## config.mk

```make
export PLATFORM = asap7
export DESIGN_NAME = instr_sequencer
export DESIGN_NICKNAME = d
export VERILOG_FILES = /design/src/rtl/instr_sequencer.sv
export SDC_FILE = /design/constraint.sdc
export NUM_CORES = 1
export LEC_CHECK = 0
export ABC_AREA = 0
export CORE_MARGIN = 0.75
export CORE_UTILIZATION = 35
export CORNER = TC
export CTS_CLUSTER_SIZE = 14
export DETAILED_ROUTE_END_ITERATION = 16
export DONT_BUFFER_PORTS = 1
export PLACE_DENSITY_LB_ADDON = 0.15
export REMOVE_ABC_BUFFERS = 1
export SLEW_MARGIN = 20
export SYNTH_ARGS = -nofsm -noshare
export SYNTH_HDL_FRONTEND = slang
export SYNTH_SLANG_ARGS = --single-unit
export TNS_END_PERCENT = 1
```

## constraint.sdc

```tcl
# times in ps, capacitances in fF
create_clock -name clk -period 755 [get_ports clk]
set_clock_uncertainty 5 [all_clocks]
set_input_delay 75.5 -clock clk [delete_from_list [all_inputs] [get_ports clk]]
set_output_delay 75.5 -clock clk [all_outputs]
set_load 0.5 [all_outputs]
```

## src/rtl/instr_sequencer.sv

```systemverilog
// Two-byte fetch / decode sequencer that drives the register bank and owns the PC.
// Define SEQ_STEP_EN to add the step input and a STEP_WAIT gate before every EXEC.
module instr_sequencer #(
  parameter logic [7:0] PC_RESET = 8'h00
) (
  input  logic       clk,
  input  logic       rst,
  output logic       mem_req,
  output logic [7:0] mem_addr,
  input  logic       mem_ack,
  input  logic [7:0] mem_rdata,
  output logic [2:0] addr1,
  output logic [2:0] addr2,
  output logic [2:0] addrdest,
  output logic [2:0] control,
  output logic       enable,
  output logic [7:0] imm,
  output logic       halted
`ifdef SEQ_STEP_EN
  ,input  logic       step
`endif
);

  localparam logic [2:0] OP_ADD  = 3'd1;
  localparam logic [2:0] OP_SUB  = 3'd2;
  localparam logic [2:0] OP_AND  = 3'd3;
  localparam logic [2:0] OP_NAND = 3'd4;
  localparam logic [2:0] OP_LDI  = 3'd5;
  localparam logic [2:0] OP_JMP  = 3'd6;
  localparam logic [2:0] OP_HALT = 3'd7;

`ifdef SEQ_STEP_EN
  typedef enum logic [2:0] {
    FETCH_HI  = 3'd0,
    FETCH_LO  = 3'd1,
    EXEC      = 3'd2,
    HALT      = 3'd3,
    STEP_WAIT = 3'd4
  } state_e;
`else
  typedef enum logic [1:0] {
    FETCH_HI = 2'd0,
    FETCH_LO = 2'd1,
    EXEC     = 2'd2,
    HALT     = 2'd3
  } state_e;
`endif

  state_e      state_q, state_d;
  logic [7:0]  pc_q, pc_d;
  logic [15:0] ir_q, ir_d;
  logic [2:0]  addr1_q, addr1_d, addr2_q, addr2_d;
  logic [2:0]  addrdest_q, addrdest_d, control_q, control_d;
  logic [7:0]  imm_q, imm_d;
  logic        enable_q, enable_d;
  logic        halted_q, halted_d;
  logic        fetch_s;

  always_ff @(posedge clk) begin
    if (rst) begin
      state_q <= FETCH_HI;
    end else begin
      state_q <= state_d;
    end
  end

  always_comb begin
    state_d = state_q;
    case (state_q)
      FETCH_HI: begin
        if (mem_ack) state_d = FETCH_LO;
        else         state_d = FETCH_HI;
      end
      FETCH_LO: begin
        if (mem_ack) begin
`ifdef SEQ_STEP_EN
          state_d = STEP_WAIT;
`else
          state_d = EXEC;
`endif
        end else begin
          state_d = FETCH_LO;
        end
      end
`ifdef SEQ_STEP_EN
      STEP_WAIT: begin
        if (step) state_d = EXEC;
        else      state_d = STEP_WAIT;
      end
`endif
      EXEC: begin
        if (ir_q[15:13] == OP_HALT) state_d = HALT;
        else                        state_d = FETCH_HI;
      end
      HALT:    state_d = HALT;
      default: state_d = FETCH_HI;
    endcase
  end

  // The request is masked during reset so it first rises once rst is released.
  assign fetch_s = (state_q == FETCH_HI) || (state_q == FETCH_LO);
  assign mem_req = fetch_s && !rst;

  always_comb begin
    pc_d       = pc_q;
    ir_d       = ir_q;
    addr1_d    = addr1_q;
    addr2_d    = addr2_q;
    addrdest_d = addrdest_q;
    control_d  = control_q;
    imm_d      = imm_q;
    enable_d   = 1'b0;
    if (fetch_s && mem_ack) begin
      pc_d = pc_q + 8'd1;
      if (state_q == FETCH_HI) ir_d[15:8] = mem_rdata;
      else                     ir_d[7:0]  = mem_rdata;
    end else if ((state_q == EXEC) && (ir_q[15:13] == OP_JMP)) begin
      pc_d = ir_q[7:0];
    end else begin
      pc_d = pc_q;
    end
    // Decode on the edge entering EXEC so fields and strobe are valid during EXEC.
    if (state_d == EXEC) begin
      case (ir_d[15:13])
        OP_ADD, OP_SUB, OP_AND, OP_NAND: begin
          control_d  = ir_d[15:13];
          addr1_d    = ir_d[9:7];
          addr2_d    = ir_d[6:4];
          addrdest_d = ir_d[12:10];
          enable_d   = 1'b1;
        end
        OP_LDI: begin
          control_d  = OP_LDI;
          addrdest_d = ir_d[12:10];
          imm_d      = ir_d[7:0];
          enable_d   = 1'b1;
        end
        default: enable_d = 1'b0;
      endcase
    end else begin
      enable_d = 1'b0;
    end
    halted_d = (state_d == HALT);
  end

  always_ff @(posedge clk) begin
    if (rst) begin
      pc_q       <= PC_RESET;
      ir_q       <= 16'h0000;
      addr1_q    <= 3'd0;
      addr2_q    <= 3'd0;
      addrdest_q <= 3'd0;
      control_q  <= 3'd0;
      imm_q      <= 8'h00;
      enable_q   <= 1'b0;
      halted_q   <= 1'b0;
    end else begin
      pc_q       <= pc_d;
      ir_q       <= ir_d;
      addr1_q    <= addr1_d;
      addr2_q    <= addr2_d;
      addrdest_q <= addrdest_d;
      control_q  <= control_d;
      imm_q      <= imm_d;
      enable_q   <= enable_d;
      halted_q   <= halted_d;
    end
  end

  assign mem_addr = pc_q;
  assign addr1    = addr1_q;
  assign addr2    = addr2_q;
  assign addrdest = addrdest_q;
  assign control  = control_q;
  assign imm      = imm_q;
  assign enable   = enable_q;
  assign halted   = halted_q;

endmodule

```

==> summary.txt, run 1 <==
Status
  – Status: complete, no violations

CTS
  – Clock-pin slew on the worst setup and hold paths: 53 ps
  – Htree depth: 2
  – Clock sink count: between 40 and 50
  – Resize count post-CTS: 0
  – Clock Tree Buf Depth: 2
  – Worst skew pair latency: around 61 ps
  – CTS Buf Count: 5
  – Clock Tree Root: BUFx2
  – TritonCTS clock tree: built

Global routing
  – Vias in the first global route: 2060
  – Global-route total usage across every layer: under 10%
  – First-pass GRT wire length: 1.04 mm
  – Largest net degree at the start of global routing: 28
  – Total grt overflow: 0

Synthesis
  – Synth warnings: 1
  – Largest area contributor in the netlist: DFFHQNx1
  – Synth cell types: 30
  – Synth area leaders: DFFHQNx1 (41%), NAND2x1 (6.0%), INVx1 (5.4%)
  – Synth top area share: between 40% and 50%
  – Mapped Area: approximately 34 µm²
  – Number of synthesized register bits: 48
  – Most used DFF post-synth: DFFHQNx1
  – Asr flop ratio synth: 0%
  – Avg Cell Area, Syn: 0.129 µm²
  – Post-Syn Instances: around 260
  – Most instantiated library cell after synthesis: DFFHQNx1
  – Sequential fraction of the synthesis area: 41.4%
  – Ranking of synthesized cells by instance count: DFFHQNx1 (48), INVx1 (42), NAND2x1 (23)

Finish
  – Layout cell share with drive strength beyond 1: around 18%
  – Nets: 263
  – Area grow syn2layout: 5.57%
  – Fin area: 35.7 µm²
  – Ant. Diodes: 0
  – Fillers: between 400 and 500
  – Finished Core Util: 37.6%

Route
  – TritonRoute pass-1 iters: 2
  – Initial drt markers: 65
  – Drt drc: 0
  – DR vias: 2201
  – Vias per cell: 6.77
  – Final wirelength: 686 µm
  – Remaining antenna violation count: 0
  – Routed len/inst: 2.11 µm

Critical path
  – Worst flop-to-flop path startpoint: ir_q[13]
  – R2R cell count: 5
  – Worst EP required: 799 ps
  – Crit end category: flop
  – Reg-to-Reg End: mem_addr[3]
  – R2R setup slack: 416 ps
  – Kind of critical path: reg -> reg
  – WP data arrival: 383 ps
  – Startpoint Class: flop
  – Max FO, Critical Path: 12

Power
  – Pwr Density: 4500 mW/mm²
  – Leakage: 0.0289 µW
  – Max IR drop VDD: 1290 µV

Min path
  – Worst hold path class: in -> reg
  – Hold Crit Depth: 2
  – Hold Path End: addrdest[1]
  – HP Start: rst

Job
  – Max-cap violations: 0

STA
  – Unrepaired setup endpoints after global routing: false
  – Tmin final: 339 ps
  – Final setup fails: 0
  – Fin Hold WS: 8.42 ps
  – Tcrit/Tclk final: 44.9%
  – Hold Fails Final Rpt: 0
  – F_max: 2950 MHz
  – Slew Limit Fails: 0
  – Worst-Margin Slew: 127 ps
  – Setup TNS: 0 ps
  – Slew margin rel.: about three fifths
  – Worst Setup Slack, final: 416 ps

Floorplanning
  – Area of the core: 95.0 µm²
  – Die H: 11.3 µm
  – Die width: between 10 and 15 µm
  – I/O Pins: 42
  – Starting density of the core: 35.6%
  – Die ar.: 128 µm²
  – Std-Cell Rows: 36

Place
  – Post-DP HPWL: 460 µm
  – Dpl ws: 424 ps
  – GPL Wtd Cong: 0.508
  – Dpl cell area: 34.0 µm²
  – Buffers on Ports: 0
## cells by family after synthesis
| family | share of synthesized area (%) |
|---|---|
| simple gates | 25.7 |
| xor+xnor | 0.475 |
| compound gates | 21.3 |
| flops | 41.4 |
| buf+inv | 11.1 |
## flip-flops by register name, summed over array words and instances, names as in the netlist, 2 cells and up
register / cells
mem_addr: 8
ir_q: 16
state_q: 2
imm: 8
control: 3
addr2: 3
addr1: 3
addrdest: 3
## worst max-delay path by stage
stage               start     endpoint  slack (ps)  cells past startpoint
6_report         ir_q[13]  mem_addr[3]         416                      5
5_1_grt          ir_q[13]  mem_addr[3]         402                      5
4_1_cts          ir_q[13]  mem_addr[3]         417                      5
3_5_place_dp     ir_q[13]  mem_addr[3]         424                      5
3_3_place_gp   state_q[1]       imm[4]         425                      5
2_1_floorplan    ir_q[13]  mem_addr[3]         448                      5
## layout make-up
cell class / instances / area, µm² / area share [%]
clock buffer: 7 / 1.24 / 3.47
clock inverter: 1 / 0.102 / 0.286
inverter: 43 / 1.91 / 5.35
multi-input combinational: 150 / 16.0 / 45.0
sequential: 48 / 14.0 / 39.2
tap: 72 / 2.10 / 5.88
timing repair buffer: 4 / 0.292 / 0.817
## critical path: stages, from the launching register on
cell	delay (ps)
DFFHQNx1	93
INVx1	31
OR5x1	87
OA211x2	60
OR4x1	38
INVx1	9
## where the power goes
group	switching (µW)	internal (µW)
Combinational	10.5	6.79
Sequential	3.16	78.9
Clock	27.3	33.9
Total	41.0	120
## stage by stage
stage                     cells  power, µW
after floorplan             241       99.5
after global placement      313        102
after detailed placement    313        102
after CTS                   324        161
after global routing        325        164
final                       325        161
## metal layers
layer  GRT usage [%]  wire length [µm]
M7                 0                 0
M6                 0                 0
M5              2.70                38
M4              2.44                56
M3              12.2               313
M2              14.9               277
## timing repair
action,CTS,global route
endpoints found under the hold margin,9,5
setup buffers,0,0
hold buffers,3,1
## cells in the final DEF (no fill, tap or decap), types with 5 or more instances in the layout
cell type and instances:
DFFHQNx1 48, OAI21x1 5, NAND2x1 23, AND2x2 5, INVx1 42, OR4x1 5
OA21x2 6, AO21x1 12, OA211x2 13, OR3x1 12, OR5x1 9, BUFx2 9
AOI21x1 11, AND3x1 12, NOR2x1 16
Power figures use the tool's default switching activity.
==> run 2, diff against run 1 <==
ABC_AREA = 1   (was 0)
clock period = 339 ps   (was 755 ps; I/O delays follow)
==> summary.txt, run 2 <==
Floorplanning
  – Std-Cell Rows: 37 (+2.8%)
  – Die H: 11.6 µm (+2.7%)
  – Die ar.: 135 µm² (+5.5%)
  – Die width: 11.6 µm (+2.7%)
  – Starting density of the core: 35.6% (+0.067 points)
  – Area of the core: 101 µm² (+6.2%)
  – I/O Pins: 42 (unchanged)

Place
  – Buffers on Ports: 0 (unchanged)
  – Dpl ws: 20.5 ps (-404 ps)
  – GPL Wtd Cong: 0.543 (+6.8%)
  – Post-DP HPWL: 485 µm (+5.3%)
  – Post-Place Cells: 352 (+12%)

CTS
  – Clock Tree Buf Depth: 2 (unchanged)
  – Worst skew pair latency: 59 ps (-2 ps)
  – TritonCTS clock tree: built
  – CTS Buf Count: 5 (unchanged)
  – Clock-pin slew on the worst setup and hold paths: 47 ps (-6 ps)
  – Htree depth: 2 (unchanged)
  – Clock sink count: 48 (unchanged)
  – Clock Tree Root: BUFx2

STA
  – Slew Limit Fails: 0 (unchanged)
  – Hold Fails Final Rpt: 0 (unchanged)
  – Tmin final: 326 ps (-12.9 ps)
  – Fin Hold WS: 5.67 ps (-2.76 ps)
  – F_max: 3060 MHz (+4.0%)
  – Final setup fails: 0 (unchanged)
  – Unrepaired setup endpoints after global routing: false
  – Worst Setup Slack, final: 12.7 ps (-403 ps)
  – Worst-Margin Slew: 133 ps (+6.15 ps)
  – Slew margin rel.: 58.3% (-1.9 points)
  – Tcrit/Tclk final: 96.3% (+51 points)

Power
  – Power Total: 369 µW (+130%)
  – Power share of the clock group: 31.4% (-6.7 points)
  – Sw Ratio: 29.5% (+3.9 points)
  – Gate power share: 19.1% (+8.3 points)
  – Int Pwr: 261 µW (+120%)
  – Pwr Density: 9320 mW/mm² (+110%)
  – Max IR drop VDD: 2310 µV (+80%)
  – Sequential share of power: 49.4% (-1.7 points)
  – Leakage: 0.0328 µW (+14%)
  – Sw Pwr: 109 µW (+170%)

Route
  – M4 WL: 34 µm (-39%)
  – Drt drc: 0 (unchanged)
  – TritonRoute pass-1 iters: 2 (unchanged)
  – Remaining antenna violation count: 0 (unchanged)
  – Final wirelength: 662 µm (-3.5%)
  – M3 Wirelength: 300 µm (-4.2%)
  – Vias per cell: 6.02 (-11%)
  – M2 WL: 301 µm (+8.7%)
  – Routed len/inst: 1.77 µm (-16%)
  – Initial drt markers: 44 (-32%)
  – DR vias: 2246 (+2.0%)

Synthesis
  – Number of synthesized register bits: 48 (unchanged)
  – Most instantiated library cell after synthesis: DFFHQNx1
  – Most used DFF post-synth: DFFHQNx1
  – Post-Syn Instances: 283 (+8.0%)
  – Avg Cell Area, Syn: 0.127 µm² (-1.5%)
  – Ranking of synthesized cells by instance count: DFFHQNx1 (48), INVx1 (38), OAI21x1 (33)
  – Synth cell types: 26 (-13%)
  – Synth top area share: 38.9% (-2.5 points)
  – Asr flop ratio synth: 0% (unchanged)
  – Sequential fraction of the synthesis area: 38.9% (-2.5 points)
  – Largest area contributor in the netlist: DFFHQNx1
  – Synth area leaders: DFFHQNx1 (39%), OAI21x1 (11%), NOR2x1 (7.8%)
  – Synth warnings: 1 (unchanged)
  – Mapped Area: 36.0 µm² (+6.4%)

Finish
  – Commonest non-fill, non-tap cell in the layout: DFFHQNx1
  – Largest reg by FF count: ir_q
  – Area grow syn2layout: 10.3%
  – Nets: 309 (+17%)
  – Number of flip-flops in the largest register: 16 (unchanged)
  – Ant. Diodes: 0 (unchanged)
  – Fin cells: 373 (+15%)
  – Most frequent cells in the layout: DFFHQNx1 (48), INVx1 (38), OAI21x1 (33)
  – Layout cell share with drive strength beyond 1: 26.1% (+7.9 points)

Critical path
  – Max FO, Critical Path: 16 (+4)
  – WP data arrival: 366 ps (-17 ps)
  – Largest stage delay on the critical path: 77 ps (-16 ps)
  – Worst EP required: 378 ps (-420 ps)
  – Max stage delay cell, worst path: DFFHQNx1
  – Startpoint Class: flop
  – Worst-path cell chain: NAND2x1 -> NOR2x1 -> NAND2x1 -> OR3x2 -> AND2x2 -> NOR2x1
  – Crit end category: flop
  – Kind of critical path: reg -> reg

Job
  – Max-cap violations: 0 (unchanged)

Global routing
  – Largest net degree at the start of global routing: 28 (unchanged)
  – Global-route total usage across every layer: 6.28% (-0.28 points)
  – Vias in the first global route: 2197 (+6.7%)
  – Total grt overflow: 0 (unchanged)
  – First-pass GRT wire length: 1.08 mm (+3.2%)

Status
  – Status: complete, no violations

Min path
  – Worst hold path class: in -> reg
## run 2: final timing paths
path                             startpoint  cells after the start           to  slack, ps
worst max register to register   state_q[1]                      6       imm[3]         13
worst min register to register  mem_addr[3]                      1  mem_addr[3]         48
worst min-delay path                    rst                      3  mem_addr[7]          6
worst max-delay path             state_q[1]                      6       imm[3]         13
## run 2: cells by family (layout without fill, tap and decap cells)
family	Yosys count	count (layout)	share of synthesized area, %
AOI/OAI and AO/OA	81	81	24.9
buffers and inverters	54	70	8.31
DFF	48	48	38.9
and+or+nand+nor	100	100	27.9
## run 2: metal layers
metal / track usage (%) / up-vias / share of wire, %
M7: 0 / - / 0
M6: 0 / 0 / 0
M5: 2.03 / 0 / 3.9
M4: 2.13 / 29 / 5.1
M3: 11.6 / 69 / 45
M2: 15.1 / 1220 / 45
M1: - / 928 / -
## run 2: critical path: cells and delay by family (launching register included)
kind / cells / cell delay [ps]
DFF: 1 / 77
and+or+nand+nor: 6 / 223
## run 2: power by group through the flow
| stage | clock network, µW | registers, µW | logic, µW |
|---|---|---|---|
| floorplan | 0 | 190 | 58.0 |
| global placement | 0 | 191 | 65.7 |
| detailed placement | 0 | 190 | 65.7 |
| CTS | 118 | 183 | 71.4 |
| global route | 123 | 183 | 75.1 |
| finish | 116 | 183 | 70.7 |
## run 2: per-stage QoR
stage / util, % / cell area (µm²) / TNS, ps
global placement: 37.3 / 37.6 / 0
finish: 39.3 / 39.6 / 0
detailed placement: 37.3 / 37.6 / 0
CTS: 39.2 / 39.6 / 0
floorplan: - / 34.9 / -458
global route: 39.3 / 39.6 / 0
## run 2: cell type report
type                       instances  area, µm²
clock buffer                       7       1.01
clock inverter                     1     0.0729
multi-input combinational        181       19.0
tap                               74       2.16
inverter                          43       1.97
sequential                        48       14.0
fill                             513       61.2
timing repair buffer              19       1.47
## run 2: repair_timing
action	in CTS	in global routing
hold endpoints to repair	42	1
gates resized for setup	0	0
setup buffers	0	0
hold buffers	12	1
==> run 3, diff against run 2 <==
ABC_AREA = 0   (was 1)
clock period = 370 ps   (was 339 ps; I/O delays follow)
==> summary.txt, run 3 (synthesized netlist as in run 1, its figures left out) <==
Status
  – Status: complete, no violations

Place
  – GPL Wtd Cong: 0.520 (-4.2%)
  – Dpl ws: 69.5 ps (+49.1 ps)
  – Post-DP HPWL: 459 µm (-5.4%)
  – Post-Place Cells: 317 (-9.9%)
  – Buffers on Ports: 0 (unchanged)

Critical path
  – WP data arrival: 342 ps (-23 ps)
  – R2R cell count: 5 (-1)
  – Worst flop-to-flop path startpoint: state_q[1]
  – Reg-to-Reg End: addr1[0]
  – Kind of critical path: reg -> reg
  – Startpoint Class: flop
  – R2R setup slack: 64 ps (+51 ps)
  – Max FO, Critical Path: 16 (unchanged)
  – Crit end category: flop
  – Worst EP required: 406 ps (+28 ps)

Finish
  – Commonest non-fill, non-tap cell in the layout: DFFHQNx1
  – Layout cell share with drive strength beyond 1: 25.0% (-1.1 points)
  – Nets: 286 (-7.4%)
  – Area grow syn2layout: 8.46%
  – Most frequent cells in the layout: DFFHQNx1 (48), INVx1 (42), BUFx2 (28)
  – Fin cells: 348 (-6.7%)
  – Number of flip-flops in the largest register: 16 (unchanged)
  – Largest reg by FF count: ir_q
  – Ant. Diodes: 0 (unchanged)
  – Fillers: 495 (-3.5%)

STA
  – Tcrit/Tclk final: 82.8% (-13 points)
  – Unrepaired setup endpoints after global routing: false
  – Setup TNS: 0 ps (unchanged)
  – Tmin final: 306 ps (-19.9 ps)
  – Worst Setup Slack, final: 63.6 ps (+50.9 ps)
  – Worst-Margin Slew: 150 ps (+16.2 ps)
  – Hold Fails Final Rpt: 0 (unchanged)
  – Slew margin rel.: 53.2% (-5.1 points)
  – Final setup fails: 0 (unchanged)
  – Slew Limit Fails: 0 (unchanged)
  – F_max: 3260 MHz (+6.5%)

Power
  – Sw Ratio: 29.4% (-0.038 points)
  – Power Total: 277 µW (-25%)
  – Sw Pwr: 81.6 µW (-25%)
  – Leakage: 0.0297 µW (-9.3%)
  – Int Pwr: 196 µW (-25%)
  – Max IR drop VDD: 1740 µV (-25%)
  – Gate power share: 15.0% (-4.1 points)
  – Sequential share of power: 60.0% (+11 points)
  – Power share of the clock group: 25.0% (-6.4 points)
  – Pwr Density: 7560 mW/mm² (-19%)

Route
  – Remaining antenna violation count: 0 (unchanged)
  – Drt drc: 0 (unchanged)
  – Routed len/inst: 1.93 µm (+8.8%)
  – Final wirelength: 672 µm (+1.5%)
  – Vias per cell: 6.58 (+9.2%)
  – DR vias: 2289 (+1.9%)
  – TritonRoute pass-1 iters: 2 (unchanged)
  – Initial drt markers: 92 (+110%)

Global routing
  – Largest net degree at the start of global routing: 29 (+3.6%)
  – First-pass GRT wire length: 1.06 mm (-2.0%)
  – Total grt overflow: 0 (unchanged)
  – Vias in the first global route: 2130 (-3.0%)
  – Global-route total usage across every layer: 6.58% (+0.30 points)

CTS
  – Clock Tree Buf Depth: 2 (unchanged)
  – TritonCTS clock tree: built
  – Resize count post-CTS: 0 (unchanged)
  – Htree depth: 2 (unchanged)
  – CTS Buf Count: 5 (unchanged)
  – Clock-pin slew on the worst setup and hold paths: 48 ps (about the same)
  – Clock Tree Root: BUFx2
  – Worst skew pair latency: 58 ps (about the same)
  – Clock sink count: 48 (unchanged)

Min path
  – HP Start: mem_rdata[5]
  – Hold Path End: ir_q[13]
  – Worst hold path class: in -> reg
  – Hold Crit Depth: 4 (+1)

Floorplanning
  – Starting density of the core: 35.6% (-0.067 points)
  – Area of the core: 95.0 µm² (-5.8%)
  – Die H: 11.3 µm (-2.7%)
  – Std-Cell Rows: 36 (-2.7%)
  – Die width: 11.3 µm (-2.7%)
  – I/O Pins: 42 (unchanged)
  – Die ar.: 128 µm² (-5.2%)

Job
  – Max-cap violations: 0 (unchanged)
[run 3: cell types whose count changed in the layout (fill, tap and decap cells not counted), moves of 9 or more]
| cell | delta |
|---|---|
| OAI21x1 | -28 |
| NAND3x1 | -10 |
| NAND2x1 | +9 |
| OR5x1 | +9 |
| AND2x2 | -20 |
| NOR2x1 | -16 |
| OA211x2 | +13 |
| BUFx2 | +10 |
[run 3: routing by layer]
metal  wire, µm  vias up  global-route usage [%]
M1            -      906                       -
M5           21        0                    1.67
M4           45       28                    2.51
M7            0        -                       0
M3          325      101                    12.9
M2          280     1254                    15.0
M6            0        0                       0
[run 3: worst max-delay path by stage]
stage,slack (ps),endpoint,cells after the start,startpoint
6_report,64,addr1[0],5,state_q[1]
3_5_place_dp,70,addr1[1],5,state_q[1]
3_3_place_gp,75,addr1[1],5,state_q[1]
5_1_grt,55,addr1[0],5,state_q[1]
2_1_floorplan,63,mem_addr[3],5,ir_q[13]
4_1_cts,67,addr1[0],5,state_q[1]
[run 3: final cells by class]
| type | count | area [µm²] | area share, % |
|---|---|---|---|
| Clock buffer | 5 | 0.365 | 0.994 |
| Clock inverter | 3 | 0.219 | 0.597 |
| Inverter | 43 | 1.91 | 5.21 |
| Multi-Input combinational cell | 150 | 16.0 | 43.8 |
| Sequential cell | 48 | 14.0 | 38.2 |
| Tap cell | 72 | 2.10 | 5.73 |
| Timing Repair Buffer | 27 | 2.03 | 5.53 |
[run 3: power groups by stage]
stage	clock [µW]	sequential, µW	combinational (µW)
floorplan	0	174	29.3
global placement	0	174	34.7
detailed placement	0	174	34.6
CTS	70.4	166	40.9
global route	74.5	167	44.0
finish	69.2	166	41.6
[run 3: critical path, cell delays in order, from the launching register on]
cell,delay (ps)
DFFHQNx1,94
NAND3x2,64
AOI21x1,32
XNOR2x2,49
NAND2x2,22
AOI221x1,19
[run 3: what timing repair did]
| action | 4_1_cts | 5_1_grt |
|---|---|---|
| hold endpoints to repair | 37 | 6 |
| hold buffers | 18 | 5 |
| setup buffers | 0 | 0 |
[run 3: stage by stage]
step | instance area, µm² | utilization (%) | hold WS [ps]
floorplan | 31.9 | - | 26.7
global placement | 34.4 | 36.2 | 31.0
detailed placement | 34.4 | 36.2 | 31.5
CTS | 36.3 | 38.2 | 0.361
global route | 36.7 | 38.6 | 3.76
finish | 36.7 | 38.6 | 5.83
